[config.mk]
export PLATFORM = ihp-sg13g2
export DESIGN_NAME = alu_writeback
export DESIGN_NICKNAME = d
export VERILOG_FILES = /design/src/rtl/alu_writeback.sv
export SDC_FILE = /design/constraint.sdc
export NUM_CORES = 1
export LEC_CHECK = 0
export BUFFER_PORTS_ARGS = -buffer_cell sg13g2_buf_2
export CAP_MARGIN = 20
export CORE_MARGIN = 18
export CORE_UTILIZATION = 31
export DETAILED_ROUTE_END_ITERATION = 16
export PLACE_DENSITY_LB_ADDON = 0.12
export SETUP_SLACK_MARGIN = 0.5
export SLEW_MARGIN = 40
export SYNTH_ARGS = -nofsm -noshare
export SYNTH_HDL_FRONTEND = slang
export SYNTH_SLANG_ARGS = --single-unit
export TNS_END_PERCENT = 10
[constraint.sdc]
create_clock -name clock -period 1.22 [get_ports clock]
set_input_delay 0.061 -clock clock [delete_from_list [all_inputs] [get_ports clock]]
set_output_delay 0.061 -clock clock [all_outputs]
set_load 0.005 [all_outputs]
[src/rtl/alu_writeback.sv]
// Sequencing and writeback stage behind alu_core: holds the ALU opcode through
// SETTLE/CAPTURE, then commits results into ACC, B and PSW, arbitrating with SFR writes.
module alu_writeback #(
    parameter logic [4:0] IDLE_OPC = 5'b11111
) (
    input  logic       clock,
    input  logic       reset,
    input  logic       start,
    input  logic [4:0] req_opcode,
    input  logic       req_bit_op,
    output logic [4:0] alu_opcode,
    input  logic [7:0] alu_res_1,
    input  logic [7:0] alu_res_2,
    input  logic       alu_cy,
    input  logic       alu_ac,
    input  logic       alu_ov,
    input  logic       sfr_we,
    input  logic [7:0] sfr_addr,
    input  logic [7:0] sfr_wdata,
    output logic [7:0] acc,
    output logic [7:0] b_reg,
    output logic [7:0] psw,
    output logic       busy,
    output logic       done
);

    // ALU_* codes, matching define_opcodes.v
    localparam logic [4:0] ALU_INC  = 5'd0;
    localparam logic [4:0] ALU_DEC  = 5'd1;
    localparam logic [4:0] ALU_ADD  = 5'd2;
    localparam logic [4:0] ALU_ADDC = 5'd3;
    localparam logic [4:0] ALU_SUBB = 5'd4;
    localparam logic [4:0] ALU_MUL  = 5'd5;
    localparam logic [4:0] ALU_DIV  = 5'd6;
    localparam logic [4:0] ALU_DA   = 5'd7;
    localparam logic [4:0] ALU_CPL  = 5'd8;
    localparam logic [4:0] ALU_RR   = 5'd9;
    localparam logic [4:0] ALU_RRC  = 5'd10;
    localparam logic [4:0] ALU_RL   = 5'd11;
    localparam logic [4:0] ALU_RLC  = 5'd12;
    localparam logic [4:0] ALU_SWAP = 5'd13;
    localparam logic [4:0] ALU_ORL  = 5'd14;
    localparam logic [4:0] ALU_ANL  = 5'd15;
    localparam logic [4:0] ALU_XRL  = 5'd16;

    localparam logic [7:0] ADDR_ACC = 8'hE0;
    localparam logic [7:0] ADDR_B   = 8'hF0;
    localparam logic [7:0] ADDR_PSW = 8'hD0;

    typedef enum logic [1:0] {
        IDLE    = 2'd0,
        SETTLE  = 2'd1,
        CAPTURE = 2'd2
    } state_t;

    state_t     state;
    logic [4:0] op_q;
    logic       bit_q;
    logic [7:1] psw_q;

    logic wr_acc, wr_b, wr_cy, wr_ac, wr_ov;
    logic cy_val;

    always_comb begin
        wr_acc = 1'b0;
        wr_b   = 1'b0;
        wr_cy  = 1'b0;
        wr_ac  = 1'b0;
        wr_ov  = 1'b0;
        cy_val = alu_cy;
        if (state == CAPTURE) begin
            unique case (op_q)
                ALU_INC, ALU_DEC, ALU_RR, ALU_RL, ALU_CPL, ALU_SWAP, ALU_DA, ALU_XRL:
                    wr_acc = 1'b1;
                ALU_ADD, ALU_ADDC, ALU_SUBB: begin
                    wr_acc = 1'b1;
                    wr_cy  = 1'b1;
                    wr_ac  = 1'b1;
                    wr_ov  = 1'b1;
                end
                ALU_MUL, ALU_DIV: begin
                    wr_acc = 1'b1;
                    wr_b   = 1'b1;
                    wr_cy  = 1'b1;
                    cy_val = 1'b0;
                    wr_ov  = 1'b1;
                end
                ALU_RRC, ALU_RLC: begin
                    wr_acc = 1'b1;
                    wr_cy  = 1'b1;
                end
                ALU_ORL, ALU_ANL: begin
                    wr_cy  = bit_q;
                    wr_acc = ~bit_q;
                end
                default: ;
            endcase
        end
    end

    always_ff @(posedge clock) begin
        if (!reset) begin
            state      <= IDLE;
            op_q       <= IDLE_OPC;
            bit_q      <= 1'b0;
            acc        <= '0;
            b_reg      <= '0;
            psw_q      <= '0;
            busy       <= 1'b0;
            done       <= 1'b0;
            alu_opcode <= IDLE_OPC;
        end else begin
            // SFR write first; commit assignments below override per field
            if (sfr_we) begin
                case (sfr_addr)
                    ADDR_ACC: acc   <= sfr_wdata;
                    ADDR_B:   b_reg <= sfr_wdata;
                    ADDR_PSW: psw_q <= sfr_wdata[7:1];
                    default: ;
                endcase
            end
            if (wr_acc) acc      <= alu_res_1;
            if (wr_b)   b_reg    <= alu_res_2;
            if (wr_cy)  psw_q[7] <= cy_val;
            if (wr_ac)  psw_q[6] <= alu_ac;
            if (wr_ov)  psw_q[2] <= alu_ov;

            done <= 1'b0;
            case (state)
                IDLE: begin
                    if (start) begin
                        state      <= SETTLE;
                        op_q       <= req_opcode;
                        bit_q      <= req_bit_op;
                        busy       <= 1'b1;
                        alu_opcode <= req_opcode;
                    end
                end
                SETTLE: state <= CAPTURE;
                CAPTURE: begin
                    state      <= IDLE;
                    busy       <= 1'b0;
                    done       <= 1'b1;
                    alu_opcode <= IDLE_OPC;
                end
                default: state <= IDLE;
            endcase
        end
    end

    assign psw = {psw_q, ^acc};

endmodule

; ---- Word-level counts from Yosys, hierarchy flattened
; Index checks and enable logic that the tools add are counted.
[classes]
n_eq_ne = 22
bitwise = 1
reduce_logical = 28
n_mux = 30
[op_table]
columns = operator, count
row1 = 8-bit two-way mux, 6
row2 = 5-bit by 4-bit equality test with 1-bit output (second input constant), 8
row3 = 8-bit equality test (second input constant), 3
row4 = 2-bit nonzero test, 11
row5 = 5-bit by 3-bit equality test with 1-bit output (second input constant), 4
row6 = 2-bit AND reduction, 8
row7 = 1-bit two-way mux, 15
row8 = 15-bit OR reduction, 1
row9 = 7-bit two-way mux, 2
row10 = 5-bit by 2-bit equality test with 1-bit output (second input constant), 2
row11 = 5-bit case mux with 2 select lines, 1
row12 = 8-bit XOR reduction, 1
row13 = 7-bit OR reduction, 1
row14 = 1-bit case mux with 2 select lines, 3
row15 = 5-bit by 1-bit equality test with 1-bit output (second input constant), 1
row16 = 5-bit equality test (second input constant), 1
row17 = 5-bit zero test, 1
row18 = 5-bit two-way mux, 1
row19 = 5-bit OR reduction, 1
row20 = 2-bit case mux with 2 select lines, 1
row21 = 2-bit OR reduction, 2
row22 = 3-bit OR reduction, 1
row23 = 2-bit by 1-bit equality test with 1-bit output (second input constant), 1
row24 = 2-bit equality test (second input constant), 1
row25 = 4 further kinds, 4
[totals]
input_bits = 45
regBits = 38

; ---- Logic depth before layout (Yosys ltp)
; Gate-level depths: netlist of run 1.
[depth]
ltp_word = 6
depth_mapped = 7

; ---- Worst setup path before layout of run 1
; Ideal clock, no wire load.
[synth_timing]
path_kind = input -> register
startpoint = in sfr_addr[2]
endpoint = reg psw_q[2] (netlist bit)
required_ps = 1103
setup_time_ps = 117
slack_ps = 128
path_buffers = 0
t_arrival_ps = 975
stages = 5
path_cell_list = or3_1 nor4_2 mux2_1 mux2_1 and2_1
[synth_between]
elab_chain_len = 3
[synth_rtl]
columns = element, line_no
row1 = start: declaration, 18  ; input logic [7:0] sfr_addr,
row2 = 8-bit equality test, 115  ; case (sfr_addr)
row3 = 2-bit nonzero test (no line), -
row4 = 2-bit AND reduction (no line), -
row5 = end signal: assignment, 118  ; ADDR_PSW: psw_q <= sfr_wdata[7:1];
row6 = end: declaration, 59  ; logic [7:1] psw_q;
; No other way between the ends.
; A chain may end at the register's enable or synchronous reset.

; ---- Worst setup path in the final report of run 1
[layout_timing]
startpoint = reg op_q[0]
endpoint = reg acc[3]
[layout_between]
elab_chain_len = 6
word_cells_on_any_way = 25
[layout_rtl]
columns = element, line_no
row1 = start: declaration, 57  ; logic [4:0] op_q;
row2 = start signal: assignment, 133  ; op_q <= req_opcode;
row3 = "5-bit by 3-bit equality test with 1-bit output, or another cell as far along", 72  ; unique case (op_q)
row4 = 15-bit OR reduction (no line) or 2-bit OR reduction (tied branches), -
row5 = 1-bit case mux with 2 select lines (*), 72
row6 = 1-bit two-way mux (*), 71  ; if (state == CAPTURE) begin
row7 = 2-bit nonzero test (no line), -
row8 = 2-bit AND reduction (no line), -
row9 = end signal: assignment, 116  ; ADDR_ACC: acc <= sfr_wdata;
row10 = end signal: assignment, 122  ; if (wr_acc) acc <= alu_res_1;
row11 = end: declaration, 20  ; output logic [7:0] acc,
; Every way passes the cells marked *; elsewhere a longest branch is shown, timed or not.

==> results.toml, run 1 <==
[status]
status = "completed"

[pwr]
switching_power_uw = 454
pwr-share-clk_pct = 22.6
power_frac_comb_pct = 10.1
p_seq_share_pct = 67.3
sw_frac_of_total_pct = 17.7
p_per_area_mw_per_mm2 = 491
peakVddDrop_uv = 6510
p_int_mw = 2.10
p_leak_nw = 451

[floorplan]
start_util_pct = 31.5
die_y_um = 147
die_w_um = 147
placeableCoreArea_mm2 = 0.0121
io_pins = 76
nWellTaps = 0
rows = 29
fp.dieArea_mm2 = 0.0216

[worst_setup_path]
end_kind = "register"
crit_required_ps = 1330
worst_ep_arrival_time_ps = 1040
critPathLaunchType = "register"
worstSetupPathType = "reg2reg"
critPathMaxFanout = 8

[global_routing]
antenna_found_initial = 0
grt_pass1_vias = 2209
grt_pass1_wl_um = 14400
grtUsageTotal_pct = 6.11
grt_start_max_net_pins = 9
overflow = 0

[logic_synthesis]
ys_seq_area_share_pct = 48.9
synth_area_mm2 = 0.00381
netlist_instances = 240
ys_seq_elements = 38
yosysWarnings = 1
syn_avg_cell_area_um2 = 15.9
ys_types = 26

[placement]
portBuffers = 75
hpwl_um = 7180
gp_congestion = 0.473
place_area_mm2 = 0.00480

[sta]
drv_fanout = 0
fin_crit_ps = 926
fmax_ghz = 1.08
whs_ps = 26.2
rsz0062_at_grt = "yes"
hold_viol = 0
setup_viol = 0
finalClockSkew_ps = 4.80
relSlewSlack_pct = 89.8
worst_slew_pin_slew_ps = 257
setup_tns_ps = 0
drv_slew = 0
finalCritPeriodShare_pct = 75.9

[drt]
drtIter0Drc = 96
routed-wl-metal4_um = 71
first_pass_iters = 4
drt_wl_total_um = 9220
vias_per_cell = 5.12
post_drt_wl_per_cell_um = 23.5
ant_nets = 0
routed-wl-metal3_um = 4290
drc_errors = 0
wl_metal2_um = 4850
dr_total_vias = 2013

[cells_and_area]
final_cell_mix = "77 x buf_2, 38 x tiehi, 37 x buf_1"
drive_gt1_share_pct = 29.3
filler_cell_count = 784
diodes = 0
layout.cells.most_common = "buf_2"
nets = 438
fin_area_mm2 = 0.00521
synthToLayoutAreaGrowth_pct = 36.7

[cts]
numCtsBuffers = 9
root_buffer = "buf_4"
cts_tree = "built"
htree_levels = 3
cts.sinks = 38
clk_pin_slew_worst_paths_ps = 40
insertion_delay_ps = 230
cts_buffer_depth = 2

[hold_path]
min_path_type = "in2reg"

[job]
max_cap_violations = 0
power by group through the flow:
stage	registers, mW	logic [mW]	clock network (mW)
floorplan	1.73	0.133	0
global placement	1.74	0.232	0
detailed placement	1.74	0.232	0
CTS	1.72	0.252	0.600
global route	1.72	0.292	0.654
finish	1.72	0.259	0.578
kinds of logic (layout without fill, tap and decap cells):
family,Yosys count,in the layout,synth area share (%)
XOR/XNOR,8,8,3.05
AND/OR/NAND/NOR,105,105,24.7
AO/OA/AOI/OAI,67,67,17.4
flip-flops,38,38,48.9
other,1,38,0.191
multiplexers,6,6,3.00
buffers and inverters,15,131,2.81
path summary, 6_finish.rpt:
| path | from | to | slack (ps) | depth (start not counted) |
|---|---|---|---|---|
| setup / recovery | op_q[0] | acc[3] | 290 | 6 |
| hold / removal | req_opcode[3] | op_q[3] | 30 | 3 |
| hold reg to reg | state[0] | state[1] | 290 | 1 |
| setup reg to reg | op_q[0] | acc[3] | 290 | 6 |
critical path, cell delays in order, from the launching register on:
cell	delay [ps]
dfrbpq_2	210
nor4_1	140
nand2b_1	110
nand3_1	80
buf_4	120
o21ai_1	100
a21oi_1	50
timing repair:
action	in CTS	in global routing
setup endpoints to repair	37	39
pin swaps	13	1
hold endpoints to repair	1	0
hold buffers	1	0
setup buffers	21	3
gates cloned	0	0
resized for setup	21	1
Yosys cell counts:
library cell / number / area [um^2]
xor2_1: 2 / 29.0
a21oi_1: 24 / 218
a221oi_1: 10 / 145
or4_2: 1 / 16.3
and3_1: 2 / 25.4
nor3_1: 4 / 36.3
buf_2: 1 / 9.07
dfrbpq_1: 38 / 1860
nand3_1: 7 / 63.5
or3_1: 1 / 12.7
nand2_2: 1 / 10.9
nor2_1: 17 / 123
mux2_2: 3 / 59.9
nand2_1: 16 / 116
or2_1: 6 / 54.4
nand2b_1: 10 / 90.7
nor4_1: 1 / 10.9
nor2b_1: 19 / 172
o21ai_1: 33 / 299
nor4_2: 2 / 43.5
buf_1: 12 / 87.1
inv_1: 2 / 10.9
and2_1: 18 / 163
mux2_1: 3 / 54.4
xnor2_1: 6 / 87.1
tiehi: 1 / 7.26
metal layers:
| metal | global-route usage (%) | part of all wire, % | vias to the layer above |
|---|---|---|---|
| Metal3 | 10.3 | 47 | 20 |
| Metal4 | 0 | 0.77 | 0 |
| Metal1 | - | - | 1133 |
| Metal2 | 14.7 | 53 | 860 |
| Metal5 | 0 | 0 | - |
final cells by class:
type / instances / area, um^2 / area share, %
flip-flops and latches: 38 / 1880 / 36.2
multi-input cells: 186 / 1860 / 35.7
repair buffers: 118 / 1040 / 19.9
tie cells: 38 / 276 / 5.30
clock buffers: 9 / 131 / 2.51
clock inverters: 2 / 10.9 / 0.209
inverters: 2 / 10.9 / 0.209
through the flow:
stage                     utilization [%]  power (mW)  setup slack [ps]  cells
after floorplan                         -        1.87               156    277
after global placement               39.7        1.97               118    357
after detailed placement             39.7        1.97               129    357
after CTS                            42.8        2.57               284    390
after global routing                 43.0        2.67               219    393
final                                43.0        2.56               294    393
(Power assumes the default switching activity.)
==> inputs of run 2 (changes only) <==
==> constraint.sdc (replaced) <==
create_clock -name clock -period 0.8 [get_ports clock]
set_input_delay 0.04 -clock clock [delete_from_list [all_inputs] [get_ports clock]]
set_output_delay 0.04 -clock clock [all_outputs]
set_load 0.005 [all_outputs]
==> run 2 against run 1 <==
Compared with the run above:
- the flow now finishes with violations (negative hold slack, negative setup slack)
- hold slack got worse by 42 ps
- sequential cell count unchanged
- global-route usage shrank 0.12 points
- largest power group unchanged
- highest routed layer unchanged
==> results.toml, run 2 (synthesis gave the netlist of run 1 again) <==
[placement]
gp_congestion = 0.480
portBuffers = 75
pre_cts_slack_ps = -216
hpwl_um = 7410

[global_routing]
grt_pass1_wl_um = 14300
grt_start_max_net_pins = 9
overflow = 0
grt_pass1_vias = 2187
grtUsageTotal_pct = 5.99
antenna_found_initial = 0

[cells_and_area]
filler_cell_count = 779
synthToLayoutAreaGrowth_pct = 44.8
multi_input_area_mm2 = 0.00188
diodes = 0
layout.cells.most_common = "buf_2"
drive_gt1_share_pct = 35.4
regArea_mm2 = 0.00191
nets = 446
final_cell_mix = "77 x buf_2, 38 x tiehi, 35 x buf_1"
final_core_util_pct = 45.6

[worst_setup_path]
worst-path-buf-inv = 2
crit_required_ps = 910
crit_chain = "xor2_1 -> buf_1 -> nand3_1 -> buf_8 -> o21ai_1 -> nor2_1"
path_delay_family = "flip-flops"
cp_slowest_cell = "dfrbpq_2"
end_kind = "register"
critPathMaxStageDelay_ps = 220
worst_ep_arrival_time_ps = 1070
critPathMaxFanout = 8
critPathLaunchType = "register"
worstSetupPathType = "reg2reg"

[sta]
finalCritPeriodShare_pct = 120
hold_viol = 1
worst_slew_pin_slew_ps = 182
drv_fanout = 0
rsz0062_at_grt = "yes"
whs_ps = -16.2
finalClockSkew_ps = 3.00
fin_crit_ps = 958
setup_viol = 20
drv_slew = 0
relSlewSlack_pct = 92.7
fmax_ghz = 1.04
setup_ws_ps = -158

[floorplan]
placeableCoreArea_mm2 = 0.0121
rows = 29
start_util_pct = 31.5
die_w_um = 147
io_pins = 76
die_y_um = 147
nWellTaps = 0
fp.dieArea_mm2 = 0.0216

[cts]
root_buffer = "buf_4"
htree_levels = 3
numCtsBuffers = 9
cts_buffer_depth = 2
cts_tree = "built"
cts.sinks = 38
clk_pin_slew_worst_paths_ps = 40
insertion_delay_ps = 230

[pwr]
p_int_mw = 3.25
p_leak_nw = 436
power_frac_comb_pct = 11.0
p_seq_share_pct = 66.7
pwr-share-clk_pct = 22.3
p_per_area_mw_per_mm2 = 716
fin_total_pwr_mw = 3.95
peakVddDrop_uv = 7820
sw_frac_of_total_pct = 17.6
switching_power_uw = 694

[job]
max_cap_violations = 0

[drt]
ant_nets = 0
drt_wl_total_um = 9170
drtIter0Drc = 121
drc_errors = 0
post_drt_wl_per_cell_um = 22.9
vias_per_cell = 5.05
first_pass_iters = 4
dr_total_vias = 2025

[hold_path]
min_path_type = "in2reg"

[status]
status = "finished, violations left"
violations = "negative hold slack, negative setup slack"
## run 2: what timing repair did
| action | in CTS | in global routing |
|---|---|---|
| endpoints found under the setup margin | 69 | 69 |
| setup buffers | 1 | 3 |
| gates resized for setup | 20 | 29 |
| pin swaps | 13 | 9 |
| endpoints found under the hold margin | 1 | 1 |
## run 2: metrics by stage
| step | cell area (um^2) | cells | hold slack (ps) | TNS (ps) |
|---|---|---|---|---|
| floorplan | 4110 | 277 | 144 | -3770 |
| global placement | 5100 | 386 | 222 | -3750 |
| detailed placement | 5100 | 386 | 222 | -3870 |
| CTS | 5340 | 398 | -24.5 | -2450 |
| global route | 5510 | 401 | -34.1 | -3860 |
| finish | 5510 | 401 | -16.2 | -2350 |
## run 2: metal layers
metal	GRT usage, %	up-vias	wire (um)
Metal1	-	1148	-
Metal2	15.2	855	5000
Metal3	9.44	22	4070
Metal4	0	0	109
Metal5	0	-	0
## run 2: final cells by class
class | count | area share, %
clock buffer | 9 | 2.37
clock inverter | 2 | 0.197
inverter | 2 | 0.197
multi-input combinational | 186 | 34.1
sequential | 38 | 34.6
tie | 38 | 5.00
timing repair buffer | 126 | 23.6
## run 2: final timing paths
kind | from | to | slack, ps | depth (start not counted)
hold / removal | req_bit_op | bit_q | -20 | 3
setup reg to reg | op_q[1] | b_reg[2] | -160 | 6
hold reg to reg | acc[7] | acc[7] | 310 | 2
setup / recovery | op_q[1] | b_reg[2] | -160 | 6
## run 2: power groups by stage
stage               Clock [mW]  Sequential (mW)  Combinational (mW)
global route              1.01             2.63               0.491
detailed placement           0             2.64               0.399
CTS                      0.918             2.62               0.413
finish                   0.879             2.63               0.436
global placement             0             2.64               0.400
floorplan                    0             2.64               0.203
## run 2: worst min-delay path, cell delays in order
cell	delay (ps)
buf_2	60
nand2_1	30
a21oi_1	50
==> inputs of run 3 (changes only) <==
--- a/config.mk
+++ b/config.mk
@@ -6,9 +6,10 @@
 export NUM_CORES = 1
 export LEC_CHECK = 0
 export BUFFER_PORTS_ARGS = -buffer_cell sg13g2_buf_2
-export CAP_MARGIN = 20
+export CELL_PAD_IN_SITES_DETAIL_PLACEMENT = 2
+export CELL_PAD_IN_SITES_GLOBAL_PLACEMENT = 2
 export CORE_MARGIN = 18
-export CORE_UTILIZATION = 31
+export CORE_UTILIZATION = 29
 export DETAILED_ROUTE_END_ITERATION = 16
 export PLACE_DENSITY_LB_ADDON = 0.12
 export SETUP_SLACK_MARGIN = 0.5
==> run 3 against run 2 <==
Compared with the run above:
- the run still ends with negative hold slack, negative setup slack unresolved
- non-clock buffer count shrank 2
- clock-buffer cell count is the same
- worst setup slack gained 21 ps
- maximum frequency grew 2.2%
- die area grew 5.2%
- core utilization shrank 3.6 points
- critical path depth is the same
- final cell count shrank 0.50%
- routed wire length grew 13%
- clock power grew 0.8%
- largest cell class is now multi-input gates
- largest power group unchanged
- highest routed layer unchanged
==> results.toml, run 3 (synthesis gave the netlist of run 1 again) <==
[cells_and_area]
filler_cell_count = 911
fin_area_mm2 = 0.00543
drive_gt1_share_pct = 36.3
layout.cells.most_common = "buf_2"
fin_cells = 399
final_cell_mix = "79 x buf_2, 38 x tiehi, 37 x buf_1"
multi_input_area_mm2 = 0.00192
nets = 444
synthToLayoutAreaGrowth_pct = 42.6
diodes = 0
regArea_mm2 = 0.00191

[placement]
portBuffers = 75
gp_congestion = 0.473
place_inst = 385
hpwl_um = 8500
pre_cts_slack_ps = -248
place_area_mm2 = 0.00507

[sta]
relSlewSlack_pct = 91.8
fmax_ghz = 1.07
drv_fanout = 0
rsz0062_at_grt = "yes"
worst_slew_pin_slew_ps = 206
setup_ws_ps = -137
fin_crit_ps = 937
hold_viol = 1
setup_viol = 21
whs_ps = -25.9
finalClockSkew_ps = 4.84
finalCritPeriodShare_pct = 117
drv_slew = 0
setup_tns_ps = -2510

[worst_setup_path]
path_delay_family = "simple AND/OR/NAND/NOR gates"
end_kind = "register"
critPathMaxFanout = 5
worst_ep_arrival_time_ps = 1050
crit_required_ps = 920
critPathLaunchType = "register"
worstSetupPathType = "reg2reg"
crit_chain = "xor2_1 -> nand2_2 -> buf_1 -> o21ai_1 -> and3_1 -> nor3_1"
cp_slowest_cell = "dfrbpq_2"
ff2ff_setup_slack_ps = -140
critPathMaxStageDelay_ps = 230
worst-path-buf-inv = 1

[global_routing]
grt_pass1_wl_um = 16100
grtUsageTotal_pct = 6.58
antenna_found_initial = 0
grt_pass1_vias = 2341
metal2_usage_pct = 18.5
overflow = 0
grt_start_max_net_pins = 9
busiest_layer = "Metal2"
grtUsagemetal4_pct = 0
gr-usage-metal3_pct = 8.93

[job]
max_cap_violations = 0

[cts]
insertion_delay_ps = 240
cts_tree = "built"
cts_buffer_depth = 2
root_buffer = "buf_4"
clk_pin_slew_worst_paths_ps = 40
htree_levels = 3
cts.sinks = 38
numCtsBuffers = 9

[pwr]
p_leak_nw = 485
peakVddDrop_uv = 9890
p_per_area_mw_per_mm2 = 730
fin_total_pwr_mw = 3.97

[floorplan]
fp.dieArea_mm2 = 0.0227
die_y_um = 151
start_util_pct = 29.4
rows = 30
placeableCoreArea_mm2 = 0.0130
die_w_um = 151
nWellTaps = 0
io_pins = 76

[drt]
post_drt_wl_per_cell_um = 26.0
vias_per_cell = 5.11
first_pass_iters = 4
ant_nets = 0
drtIter0Drc = 89
dr_total_vias = 2040
drc_errors = 0
drt_wl_total_um = 10400

[hold_path]
min_path_type = "in2reg"

[status]
status = "finished, violations left"
violations = "negative hold slack, negative setup slack"
## run 3: repair_timing
| action | 4_1_cts | 5_1_grt |
|---|---|---|
| gates resized for setup | 30 | 17 |
| endpoints found under the setup margin | 69 | 69 |
| setup buffers | 3 | 0 |
| hold endpoints to repair | 7 | 5 |
| pin swaps | 23 | 1 |
## run 3: path summary, 6_finish.rpt
| kind | startpoint | to | cells past startpoint |
|---|---|---|---|
| hold / removal | req_bit_op | bit_q | 3 |
| setup / recovery | op_q[0] | psw_q[7] | 6 |
| hold reg to reg | busy | busy | 2 |
| setup reg to reg | op_q[0] | psw_q[7] | 6 |
## run 3: routing by layer
layer / wire (um) / vias to the layer above / share of wire (%)
Metal1: - / 1146 / -
Metal2: 6430 / 882 / 62
Metal3: 3910 / 12 / 38
Metal4: 24 / 0 / 0.23
Metal5: 0 / - / 0
## run 3: tightest hold or removal path: stages
cell	delay, ps
buf_2	60
nand2_1	30
a21oi_1	50
## run 3: area by class of cell
class                           count  area share [%]
Tie cell                           38            5.08
Inverter                            2           0.200
Sequential cell                    38            35.1
Clock inverter                      2           0.200
Clock buffer                        9            2.40
Timing Repair Buffer              124            21.7
Multi-Input combinational cell    186            35.3
## run 3: through the flow
step | hold WS, ps | util, %
global route | -44.6 | 41.9
detailed placement | 221 | 39.1
CTS | -31.1 | 41.4
global placement | 221 | 39.1
floorplan | 144 | -
finish | -25.9 | 41.9
## run 3: report_power, final
group	switching (mW)	internal [mW]
Clock	0.466	0.420
Combinational	0.223	0.224
Sequential	0.0321	2.60
Total	0.720	3.25
